## config.mk

```make
export PLATFORM = ihp-sg13g2
export DESIGN_NAME = usb_crc16_gen_flat
export DESIGN_NICKNAME = d
export VERILOG_FILES = /design/src/rtl/usb_crc16_gen_if.sv /design/src/rtl/usb_crc16_gen.sv /design/src/flat_wrapper.sv
export SDC_FILE = /design/constraint.sdc
export NUM_CORES = 1
export LEC_CHECK = 0
export BUFFER_PORTS_ARGS = -buffer_cell sg13g2_buf_2
export CAP_MARGIN = 20
export CORE_MARGIN = 20
export CORE_UTILIZATION = 50
export DETAILED_ROUTE_END_ITERATION = 10
export MAX_ROUTING_LAYER = Metal4
export PLACE_DENSITY = 0.73
export RECOVER_POWER = 25
export SLEW_MARGIN = 20
export SYNTH_ARGS = -nofsm -noshare
export SYNTH_HDL_FRONTEND = slang
export SYNTH_SLANG_ARGS = --single-unit
```

## constraint.sdc

```tcl
create_clock -name clk -period 1.6 [get_ports clk]
set_input_delay 0.48 -clock clk [delete_from_list [all_inputs] [get_ports clk]]
set_output_delay 0.48 -clock clk [all_outputs]
set_load 0.05 [all_outputs]
```

## src/rtl/usb_crc16_gen_if.sv

```systemverilog
// Bus bundle for the USB transmit CRC-16 generator.
//
// Handshake semantics:
//   - d_valid qualifies d_in for exactly one cycle. Each high cycle is one payload bit.
//   - data_done marks the end of the payload. A bit presented in the same cycle is
//     still part of the payload.
//   - While crc_out_valid is high, crc_out holds the current CRC bit.
//   - tx_shift is the downstream acceptance of crc_out. crc_out advances only on a
//     cycle with tx_shift high and holds otherwise.
//   - crc_sent pulses for one cycle once the last of the 16 CRC bits has been accepted.
interface usb_crc16_gen_if;
    logic       init;
    logic       d_in;
    logic       d_valid;
    logic       data_done;
    logic       tx_shift;
    logic       crc_out;
    logic       crc_out_valid;
    logic       busy;
    logic       crc_sent;
    logic [1:0] dbg_state;

    modport master (
        output init, d_in, d_valid, data_done, tx_shift,
        input  crc_out, crc_out_valid, busy, crc_sent, dbg_state
    );

    modport slave (
        input  init, d_in, d_valid, data_done, tx_shift,
        output crc_out, crc_out_valid, busy, crc_sent, dbg_state
    );
endinterface

```

## src/rtl/usb_crc16_gen.sv

```systemverilog
// Transmit-side USB CRC-16 generator (x^16+x^15+x^2+1).
// The block accumulates payload bits serially into crc[0:15], with feedback taken
// from crc[15]. It then shifts the field out MSB (crc[15]) first, one bit per
// downstream tx_shift strobe.
// USB_MODE 0: zero seed, field sent as-is.
// USB_MODE 1: all-ones seed, field sent complemented.
module usb_crc16_gen #(
    parameter int USB_MODE = 0
) (
    input  logic           clk,
    input  logic           n_rst,
    usb_crc16_gen_if.slave bus
);

    typedef enum logic [1:0] {
        IDLE  = 2'd0,
        ACCUM = 2'd1,
        SEND  = 2'd2
    } state_t;

    localparam logic [15:0] SEED    = (USB_MODE != 0) ? 16'hFFFF : 16'h0000;
    localparam logic        OUT_INV = (USB_MODE != 0);

    state_t      state, state_nx;
    logic [15:0] crc, crc_nx;
    logic [3:0]  bit_cnt, bit_cnt_nx;
    logic        crc_sent_q, crc_sent_nx;
    logic        fb;

    assign fb = bus.d_in ^ crc[15];

    // Register all state; asynchronous reset returns the block to IDLE with a clear CRC.
    always_ff @(posedge clk or negedge n_rst) begin
        if (!n_rst) begin
            state      <= IDLE;
            crc        <= 16'h0000;
            bit_cnt    <= 4'd0;
            crc_sent_q <= 1'b0;
        end else begin
            state      <= state_nx;
            crc        <= crc_nx;
            bit_cnt    <= bit_cnt_nx;
            crc_sent_q <= crc_sent_nx;
        end
    end

    // Next-state and datapath. init overrides everything, including an in-flight SEND.
    always_comb begin
        state_nx    = state;
        crc_nx      = crc;
        bit_cnt_nx  = bit_cnt;
        crc_sent_nx = 1'b0;
        if (bus.init) begin
            state_nx   = ACCUM;
            crc_nx     = SEED;
            bit_cnt_nx = 4'd0;
        end else begin
            case (state)
                ACCUM: begin
                    // A bit presented with data_done is folded in before the append starts.
                    if (bus.d_valid) begin
                        crc_nx = {crc[14] ^ fb, crc[13:2], crc[1] ^ fb, crc[0], fb};
                    end
                    if (bus.data_done) begin
                        state_nx   = SEND;
                        bit_cnt_nx = 4'd0;
                    end
                end
                SEND: begin
                    if (bus.tx_shift) begin
                        crc_nx     = {crc[14:0], 1'b0};
                        bit_cnt_nx = bit_cnt + 4'd1;
                        if (bit_cnt == 4'd15) begin
                            state_nx    = IDLE;
                            crc_sent_nx = 1'b1;
                        end
                    end
                end
                default: begin
                    state_nx = IDLE;
                end
            endcase
        end
    end

    // Output decode: driven straight from the registers, so reset clears it immediately.
    always_comb begin
        bus.crc_out       = (state == SEND) ? (crc[15] ^ OUT_INV) : 1'b0;
        bus.crc_out_valid = (state == SEND);
        bus.busy          = (state != IDLE);
        bus.crc_sent      = crc_sent_q;
        bus.dbg_state     = state;
    end

endmodule

```

## src/flat_wrapper.sv

```systemverilog
// flat-port wrapper written by rule: the top's interface ports become plain ports
module usb_crc16_gen_flat 
#(
    parameter int USB_MODE = 0
)
  (clk, n_rst, bus_init, bus_d_in, bus_d_valid, bus_data_done, bus_tx_shift, bus_crc_out, bus_crc_out_valid, bus_busy, bus_crc_sent, bus_dbg_state);
  usb_crc16_gen_if bus_i ();
  input  logic clk;
  input  logic n_rst;
  input wire logic [$bits(bus_i.init)-1:0] bus_init;
  input wire logic [$bits(bus_i.d_in)-1:0] bus_d_in;
  input wire logic [$bits(bus_i.d_valid)-1:0] bus_d_valid;
  input wire logic [$bits(bus_i.data_done)-1:0] bus_data_done;
  input wire logic [$bits(bus_i.tx_shift)-1:0] bus_tx_shift;
  output wire logic [$bits(bus_i.crc_out)-1:0] bus_crc_out;
  output wire logic [$bits(bus_i.crc_out_valid)-1:0] bus_crc_out_valid;
  output wire logic [$bits(bus_i.busy)-1:0] bus_busy;
  output wire logic [$bits(bus_i.crc_sent)-1:0] bus_crc_sent;
  output wire logic [$bits(bus_i.dbg_state)-1:0] bus_dbg_state;
  assign bus_i.init = bus_init;
  assign bus_i.d_in = bus_d_in;
  assign bus_i.d_valid = bus_d_valid;
  assign bus_i.data_done = bus_data_done;
  assign bus_i.tx_shift = bus_tx_shift;
  assign bus_crc_out = bus_i.crc_out;
  assign bus_crc_out_valid = bus_i.crc_out_valid;
  assign bus_busy = bus_i.busy;
  assign bus_crc_sent = bus_i.crc_sent;
  assign bus_dbg_state = bus_i.dbg_state;
  usb_crc16_gen #(.USB_MODE(USB_MODE)) u_core (.clk(clk), .n_rst(n_rst), .bus(bus_i));
endmodule
```

==> flow_metrics.tcl, run 1 <==
set metrics [dict create \
    clock_latency_ns 0.20 \
    start_util_pct 52.9 \
    cts-root-buf "buf_2" \
    netlist_area_um2 2010 \
    cts_resized 0 \
    drc_errors 0 \
    total_power_mw 1.07 \
    yosys-top-cells-count "nand2_1, dfrbpq_1, a21oi_1" \
    stdcell_area_um2 2170 \
    start_kind "flop" \
    period_minus_slack_ns 1.39 \
    core_area_um2 3800 \
    yosysUniqueCellTypes 24 \
    tapCellCount 0 \
    critPathKind "reg2out" \
    cts_tree "built" \
    cp_data_required_time_ns 1.12 \
    grt_max_degree 9 \
    ys_warn_count 1 \
    drive_above_1_share_pct 11.9 \
    grt_pass1_wl_um 5370 \
    powerDensity_nw_per_um2 490 \
    vias_per_cell 6.38 \
    rsz0062_at_grt "false" \
    nNetsFinal 151 \
    synthDominantCellAreaShare_pct 56.0 \
    cts.reportedPaths.clkPinSlew_ns 0.07 \
    hpwl_um 2390 \
    relSlewSlack_pct 90.3 \
    die_w_um 103 \
    max-cap-violations 0 \
    yosysTopAreaCell "dfrbpq_1" \
    endpoint_kind "output pin" \
    routed_wl_um 3210 \
    area_delta_synth_final_pct 8.03 \
    antenna_found_initial 0 \
    grt_pass1_vias 895 \
    syn_nets 127 \
    clockBufferDepth 2 \
    hold_path.class "reg2reg" \
    drv_fanout 0 \
    wire_per_inst_um 22.4 \
    worstPathCellList "nor2b_2 > and2_1 > buf_2" \
    ys_seq_area_share_pct 56.0 \
    grt_overflow 0 \
    timing.final.crit_share_pct 87.1 \
    syn_inst 120 \
    io_buffer_count 12 \
    fin_tns_setup_ns 0 \
    ios 13 \
    slowest_delay_ns 0.26 \
    outcome "finished, final reports clean" \
    n_fill_cell 205 \
    firstDrtPassIters 4 \
    grt_usage_pct 6.44 \
    rows 16 \
    fin_worst_skew_ns 0.00471 \
    tightest_slew_ns 0.243 \
    cts_buffers 5 \
    final-max-slew-violation-count 0 \
    ys_ff_latch 23 \
    h-tree-depth 2 \
    num_vias 913 \
    leakage_nw 111 \
    placed_area_um2 2130 \
    die_y_um 103 \
    drtIter0Drc 74 \
    cts_sinks 23 \
    die_area_um2 10700 \
    synth_area_leaders "dfrbpq_1, nand2_1, a21oi_1" \
    gp_congestion 0.603 \
    hold_viol 0 \
    antennaDiodeCount 0 \
    hold_buffers 0 \
    setup_violations 0 \
    worstPathArrival_ns 0.91 \
    cp_max_fo 7 \
    synth_flop_cell "dfrbpq_1" \
    synth.avg_cell_area_um2 16.8 \
    ant_nets 0 \
    max_freq_ghz 0.718 \
    cts_setup_buffers 0 \
    final_core_util_pct 57.2 \
    ir_drop_mv 3.82 \
    synth.most_common_cell "nand2_1" \
    cpMaxStageDelayCell "dfrbpq_1" \
]
## critical path: cells and delay by family (launching register included)
family                 cells  cell delay, ns
and+or+nand+nor            2            0.32
DFF                        1            0.26
buffers and inverters      1            0.14
## per-stage QoR
| step | hold slack [ns] | setup WS, ns | cells |
|---|---|---|---|
| 2_1_floorplan | 0.269 | 0.205 | 120 |
| 3_3_place_gp | 0.283 | 0.342 | 137 |
| 3_5_place_dp | 0.287 | 0.330 | 137 |
| 4_1_cts | 0.304 | 0.193 | 143 |
| 5_1_grt | 0.328 | 0.101 | 143 |
| 6_report | 0.306 | 0.207 | 143 |
## metal layers
| layer | part of all wire (%) | up-vias | track usage [%] | wire length, µm |
|---|---|---|---|---|
| Metal5 | 0 | - | - | 0 |
| Metal1 | - | 470 | - | - |
| Metal3 | 44 | 19 | 7.23 | 1410 |
| Metal4 | 3.1 | 0 | 0 | 99 |
| Metal2 | 53 | 424 | 11.8 | 1700 |
## where the power goes
part / switching, mW / internal [mW]
clock network: 0.118 / 0.0644
logic: 0.0591 / 0.0304
registers: 0.00820 / 0.785
total: 0.185 / 0.880
## path summary, 6_finish.rpt
check	start	endpoint	slack (ns)	depth (start not counted)
min in group asynchronous	n_rst	u_core.crc[9]$_DFFE_PN0P_	0.54	1
worst min register to register	u_core.crc[12]$_DFFE_PN0P_	u_core.crc[12]$_DFFE_PN0P_	0.31	2
max in group asynchronous	n_rst	u_core.crc[15]$_DFFE_PN0P_	0.75	2
worst min-delay path	u_core.crc[12]$_DFFE_PN0P_	u_core.crc[12]$_DFFE_PN0P_	0.31	2
worst max register to register	u_core.bus.dbg_state[1]$_DFFE_PN0P_	u_core.bit_cnt[1]$_DFFE_PN0P_	0.50	5
worst max-delay path	u_core.bus.dbg_state[1]$_DFFE_PN0P_	bus_crc_out	0.21	3
## area by class of cell
class / instances / area (µm²) / area share, %
Timing Repair Buffer: 23 / 185 / 8.51
Sequential cell: 23 / 1130 / 51.8
Inverter: 5 / 27.2 / 1.25
Clock inverter: 1 / 5.44 / 0.250
Clock buffer: 5 / 45.4 / 2.09
Multi-Input combinational cell: 86 / 784 / 36.1
## registers in the layout, summed over array words and instances (netlist names)
signal                count
u_core.bus.dbg_state      2
u_core.bit_cnt            4
u_core.bus.crc_sent       1
u_core.crc               16
## placed cells by master (no fill, tap or decap)
| cell type | instances |
|---|---|
| a21o_1 | 3 |
| a21oi_1 | 17 |
| a221oi_1 | 2 |
| and2_1 | 3 |
| and4_1 | 1 |
| buf_1 | 13 |
| buf_2 | 15 |
| dfrbpq_1 | 23 |
| inv_1 | 6 |
| nand2_1 | 31 |
| nand2_2 | 1 |
| nand2b_1 | 2 |
| nand3_1 | 2 |
| nand3b_1 | 4 |
| nand4_1 | 2 |
| nor2_1 | 5 |
| nor2b_2 | 1 |
| nor3_1 | 1 |
| nor4_1 | 1 |
| o21ai_1 | 6 |
| or2_1 | 1 |
| or4_1 | 1 |
| xnor2_1 | 2 |
## kinds of logic (layout without fill, tap and decap cells)
logic type,after synthesis,in the layout,share of synthesized area [%]
and+or+nand+nor,56,56,23.8
buffers and inverters,11,34,5.05
xor gates and xnor gates,2,2,1.44
DFF,23,23,56.0
AOI/OAI and AO/OA,28,28,13.7
No activity file was read; power rests on OpenSTA's default activity.
==> run 2: changes to the inputs <==
--- a/config.mk
+++ b/config.mk
@@ -12,3 +12,2 @@
 export DETAILED_ROUTE_END_ITERATION = 10
-export MAX_ROUTING_LAYER = Metal4
 export PLACE_DENSITY = 0.73
==> constraint.sdc (replaced) <==
create_clock -name clk -period 1.6 [get_ports clk]
set_input_delay 0.16 -clock clk [delete_from_list [all_inputs] [get_ports clk]]
set_output_delay 0.16 -clock clk [all_outputs]
set_load 0.05 [all_outputs]
==> run 2 against run 1 <==
Effect of this change:
- non-clock buffer count down 1
- cell count down 0.70%
- via count down 3.1%
- largest power group unchanged
==> flow_metrics.tcl, run 2 (same netlist as run 1, synthesis figures left out) <==
set metrics [dict create \
    outcome "finished, final reports clean" \
    period_minus_slack_ns 1.10 \
    p_sw_share_pct 17.4 \
    multi_input_area_um2 784 \
    seq_area_um2 1130 \
    max-cap-violations 0 \
    hold_viol 0 \
    cts_tree "built" \
    rows 16 \
    timing.final.crit_share_pct 68.4 \
    cp_data_required_time_ns 1.68 \
    critPathKind "reg2reg" \
    fin_tns_setup_ns 0 \
    clock_power_share_pct 17.2 \
    ios 13 \
    antenna_found_initial 0 \
    drive_above_1_share_pct 12.7 \
    clock_latency_ns 0.20 \
    num_vias 885 \
    hold_path.class "in2reg" \
    n_fill_cell 220 \
    cp_max_fo 7 \
    relSlewSlack_pct 90.9 \
    power.switching_uw 185 \
    rsz0062_at_grt "false" \
    io_buffer_count 12 \
    tightest_slew_ns 0.227 \
    start_util_pct 52.9 \
    wire_per_inst_um 22.0 \
    mostFrequentLayoutCell "nand2_1" \
    final-max-slew-violation-count 0 \
    die_w_um 103 \
    largest_reg_flops 16 \
    cts_setup_buffers 0 \
    min_from "bus_init" \
    endpoint_kind "flop" \
    r2r_slack_ns 0.50 \
    grt_pass1_wl_um 5200 \
    tapCellCount 0 \
    max_freq_ghz 0.913 \
    seqPwrFrac_pct 74.5 \
    grt_pass1_vias 880 \
    drc_errors 0 \
    cts_resized 0 \
    setup_violations 0 \
    grt_overflow 0 \
    grt_max_degree 9 \
    cts_buffers 5 \
    drv_fanout 0 \
    firstDrtPassIters 4 \
    routed-wl-metal3_um 1420 \
    r2r-end "u_core.bit_cnt[2]$_DFFE_PN0P_" \
    h-tree-depth 2 \
    cts.reportedPaths.clkPinSlew_ns 0.07 \
    vias_per_cell 6.23 \
    die_y_um 103 \
    top_register "u_core.crc" \
    ir_drop_mv 5.29 \
    routed-wl-metal4_um 18 \
    gp_congestion 0.489 \
    reg2regPathDepth 5 \
    most-common-layout-cells "nand2_1, dfrbpq_1, a21oi_1" \
    grt_usage_pct 4.41 \
    start_kind "flop" \
    powerDensity_nw_per_um2 491 \
    r2r_start "u_core.bus.dbg_state[1]$_DFFE_PN0P_" \
    drtIter0Drc 41 \
    hold_buffers 0 \
    intPower_uw 880 \
    area_delta_synth_final_pct 7.75 \
    antennaDiodeCount 0 \
    worstPathArrival_ns 1.18 \
    routed_wl_um 3120 \
    fin_worst_skew_ns 0.00885 \
    routedLengthmetal2_um 1680 \
    pwr-share-comb_pct 8.4 \
    whs_path_depth 2 \
    final_core_util_pct 57.0 \
    die_area_um2 10700 \
    hold_ws_ns 0.103 \
    cts_sinks 23 \
    leakage_nw 108 \
    hpwl_um 2320 \
    cts-root-buf "buf_2" \
    core_area_um2 3800 \
    nNetsFinal 150 \
    clockBufferDepth 2 \
    ant_nets 0 \
    min_delay_worst_endpoint "u_core.crc[8]$_DFFE_PN0P_" \
]
==> run 2: changes by cell type in the layout (fill, tap and decap cells not counted) <==
| cell | before | now |
|---|---|---|
| buf_1 | 13 | 11 |
| buf_2 | 15 | 16 |
==> run 2: worst max-delay path, cell delays in order (launching register included) <==
cell and delay, ns:
dfrbpq_1 0.25, nor2b_2 0.20, buf_1 0.14, nand2_1 0.12, o21ai_1 0.13, a21o_1 0.13
==> run 2: final cells by class <==
| type | instances | area share, % |
|---|---|---|
| clock buffer | 5 | 2.09 |
| timing repair buffer | 22 | 8.28 |
| multi-input combinational | 86 | 36.2 |
| clock inverter | 1 | 0.251 |
| sequential | 23 | 52.0 |
| inverter | 5 | 1.26 |
==> run 2: power by group through the flow <==
stage	combinational, mW	clock, mW	sequential, mW
6_report	0.0889	0.183	0.793
5_1_grt	0.0996	0.206	0.792
4_1_cts	0.0899	0.189	0.793
3_5_place_dp	0.0895	0	0.808
3_3_place_gp	0.0874	0	0.807
2_1_floorplan	0.0558	0	0.813
==> run 2: worst max-delay path by stage <==
stage	from	end
after global placement	u_core.bus.dbg_state[0]$_DFFE_PN0P_	u_core.crc[10]$_DFFE_PN0P_
after floorplan	u_core.bus.dbg_state[1]$_DFFE_PN0P_	u_core.bit_cnt[2]$_DFFE_PN0P_
after global routing	u_core.bus.dbg_state[1]$_DFFE_PN0P_	u_core.bit_cnt[2]$_DFFE_PN0P_
after CTS	u_core.bus.dbg_state[1]$_DFFE_PN0P_	u_core.bit_cnt[2]$_DFFE_PN0P_
after detailed placement	u_core.bus.dbg_state[1]$_DFFE_PN0P_	u_core.bit_cnt[2]$_DFFE_PN0P_
final	u_core.bus.dbg_state[1]$_DFFE_PN0P_	u_core.bit_cnt[2]$_DFFE_PN0P_
==> run 2: metrics by stage <==
step	instance area, µm²	worst slack [ns]	power [mW]	std cells
5_1_grt	2170	0.394	1.10	142
3_3_place_gp	2120	0.590	0.895	136
4_1_cts	2170	0.498	1.07	142
3_5_place_dp	2120	0.532	0.898	136
6_report	2170	0.505	1.06	142
2_1_floorplan	2010	0.486	0.869	120
==> run 2: metal layers <==
metal | track usage [%] | share of wire [%]
Metal5 | 0 | 0
Metal3 | 6.82 | 45
Metal2 | 11.5 | 54
Metal4 | 0 | 0.58
==> run 3: changes to the inputs <==
Settings changed: ABC_AREA set to 1, PLACE_DENSITY 0.73 to 0.75.
Clock period 1.6 ns to 0.9 ns, I/O delays scaled along.
==> run 3 against run 2 <==
Effect of this change:
- the run now ends with setup timing unresolved
- total power up 110%
- sequential share of layout area shrank 8.0 points
- sequential power grew 90%
- routed wire length rose by 8.9%
- clock skew increased by 0.0021 ns
- maximum frequency grew 18%
- clock power up 99%
- critical path type unchanged
- highest routed layer unchanged
==> flow_metrics.tcl, run 3 <==
set metrics [dict create \
    final_cells 175 \
    reg2regPathDepth 8 \
    antennaDiodeCount 0 \
    tightest_slew_ns 0.224 \
    synth_flop_cell "dfrbpq_1" \
    io_buffer_count 12 \
    wire_per_inst_um 19.4 \
    total_power_mw 2.23 \
    synth.avg_cell_area_um2 16.2 \
    final_core_util_pct 64.2 \
    seqPwrFrac_pct 68.0 \
    max_freq_ghz 1.08 \
    dpl.cell_count 161 \
    grt_usage_pct 4.52 \
    cts-root-buf "buf_2" \
    fin_worst_skew_ns 0.0110 \
    vias_per_cell 5.53 \
    cp_max_fo 8 \
    synthDominantCellAreaShare_pct 51.1 \
    timing.final.crit_share_pct 103 \
    drv_fanout 0 \
    relSlewSlack_pct 91.1 \
    start_kind "flop" \
    yosys-top-cells-count "nand2_1, dfrbpq_1, nand2_2, o21ai_1, inv_1" \
    firstDrtPassIters 4 \
    hold_path.class "in2reg" \
    synth.most_common_cell "nand2_1" \
    nNetsFinal 181 \
    rsz0062_at_grt "true" \
    grt_pass1_vias 975 \
    crit_start "u_core.bus.dbg_state[0]$_DFFE_PN0P_" \
    routed_wl_um 3390 \
    r2r_start "u_core.bus.dbg_state[0]$_DFFE_PN0P_" \
    ios 13 \
    cts_sinks 23 \
    whs_path_depth 3 \
    gp_congestion 0.453 \
    period_minus_slack_ns 0.926 \
    antenna_found_initial 0 \
    yosysUniqueCellTypes 21 \
    most-common-layout-cells "nand2_1, dfrbpq_1, nand2_2" \
    ir_drop_mv 35.6 \
    pre_cts_slack_ns -0.0342 \
    intPower_mw 1.77 \
    die_area_um2 11300 \
    ant_nets 0 \
    r2r_slack_ns -0.03 \
    min_from "bus_tx_shift" \
    ys_warn_count 1 \
    drive_above_1_share_pct 33.1 \
    netlist_area_um2 2210 \
    clockBufferDepth 2 \
    drtIter0Drc 55 \
    core_area_um2 4010 \
    die_w_um 106 \
    cts_buffers 5 \
    hold_viol 0 \
    drc_errors 0 \
    clock_power_share_pct 16.4 \
    synth_area_leaders "dfrbpq_1, nand2_1, nand2_2" \
    start_util_pct 55.1 \
    yosysTopAreaCell "dfrbpq_1" \
    p_sw_share_pct 20.5 \
    h-tree-depth 2 \
    hold_buffers 0 \
    tapCellCount 0 \
    final-max-slew-violation-count 0 \
    max-cap-violations 0 \
    num_vias 968 \
    cp_data_required_time_ns 0.97 \
    power.switching_uw 456 \
    powerDensity_nw_per_um2 866 \
    clock_latency_ns 0.20 \
    setup_violations 7 \
    top_register "u_core.crc" \
    cts.reportedPaths.clkPinSlew_ns 0.08 \
    critPathKind "reg2reg" \
    cts_tree "built" \
    hpwl_um 2500 \
    leakage_nw 106 \
    outcome "finished with violations" \
    rows 16 \
    grt_max_degree 9 \
    grt_pass1_wl_um 5460 \
    grt_overflow 0 \
    setup_ws_ns -0.0264 \
    mostFrequentLayoutCell "nand2_1" \
    pwr-share-comb_pct 15.6 \
    largest_reg_flops 16 \
    ys_ff_latch 23 \
    syn_inst 136 \
    syn_nets 143 \
    area_delta_synth_final_pct 16.5 \
    worstPathArrival_ns 1.00 \
    ys_seq_area_share_pct 51.1 \
    endpoint_kind "flop" \
    die_y_um 106 \
    violations "setup timing" \
]
## run 3: changes by cell type after synthesis, moves of 2 or more
cell / delta
nand2_2: +16
a21oi_1: -12
o21ai_1: +11
inv_1: +8
and2_1: -3
buf_4: -3
nand3_1: +3
nand3b_1: -3
nor2b_1: +3
a21o_1: -2
a221oi_1: -2
buf_16: +2
buf_8: +2
## run 3: per-stage QoR
step	TNS (ns)	cell area, µm²	hold WS [ns]
6_report	-0.115	2570	0.0714
2_1_floorplan	-1.01	2210	0.187
4_1_cts	-0.125	2520	0.0541
5_1_grt	-1.66	2570	0.0545
3_5_place_dp	-0.204	2380	0.278
3_3_place_gp	-0.000796	2380	0.276
## run 3: worst paths after layout
path | endpoint
worst min-delay path | u_core.bus.crc_sent$_DFF_PN0_
min in group asynchronous | u_core.crc[6]$_DFFE_PN0P_
max in group asynchronous | u_core.crc[15]$_DFFE_PN0P_
worst min register to register | u_core.crc[10]$_DFFE_PN0P_
worst max-delay path | u_core.crc[3]$_DFFE_PN0P_
worst max register to register | u_core.crc[3]$_DFFE_PN0P_
## run 3: power groups by stage
stage               Combinational, mW  Sequential, mW  Clock [mW]
floorplan                       0.224            1.54           0
global placement                0.290            1.54           0
detailed placement              0.300            1.54           0
CTS                             0.332            1.51       0.379
global route                    0.379            1.52       0.423
finish                          0.347            1.51       0.364
## run 3: cells by family (layout without fill, tap and decap cells)
logic type / Yosys count / in the layout / share of synthesized area, %
buf+inv: 19 / 58 / 10.6
simple gates: 70 / 70 / 28.0
xor+xnor: 1 / 1 / 0.658
compound gates: 23 / 23 / 9.62
flops: 23 / 23 / 51.1
## run 3: final cells by class
type,instances,area (µm²)
multi-input combinational,94,869
fill,201,1440
clock buffer,7,59.9
timing repair buffer,36,421
clock inverter,1,5.44
sequential,23,1130
inverter,14,85.3
## run 3: repair_timing
action | CTS | global route
endpoints found under the setup margin | 19 | 22
setup buffers | 3 | 3
gates resized for setup | 8 | 9
gates cloned | 0 | 0
pin swaps | 9 | 7
## run 3: worst max-delay path: stages (launching register included)
cell and delay, ns:
dfrbpq_2 0.23, inv_4 0.03, nand2_2 0.04, nor2_2 0.04, nand2b_2 0.04, nand3_1 0.11, buf_8 0.13, buf_8 0.09
o21ai_1 0.10
## run 3: per-layer routing
layer,track usage (%),vias to the layer above,wire (µm)
Metal4,0,0,123
Metal1,-,523,-
Metal5,0,-,0
Metal3,6.85,19,1480
Metal2,11.9,426,1790
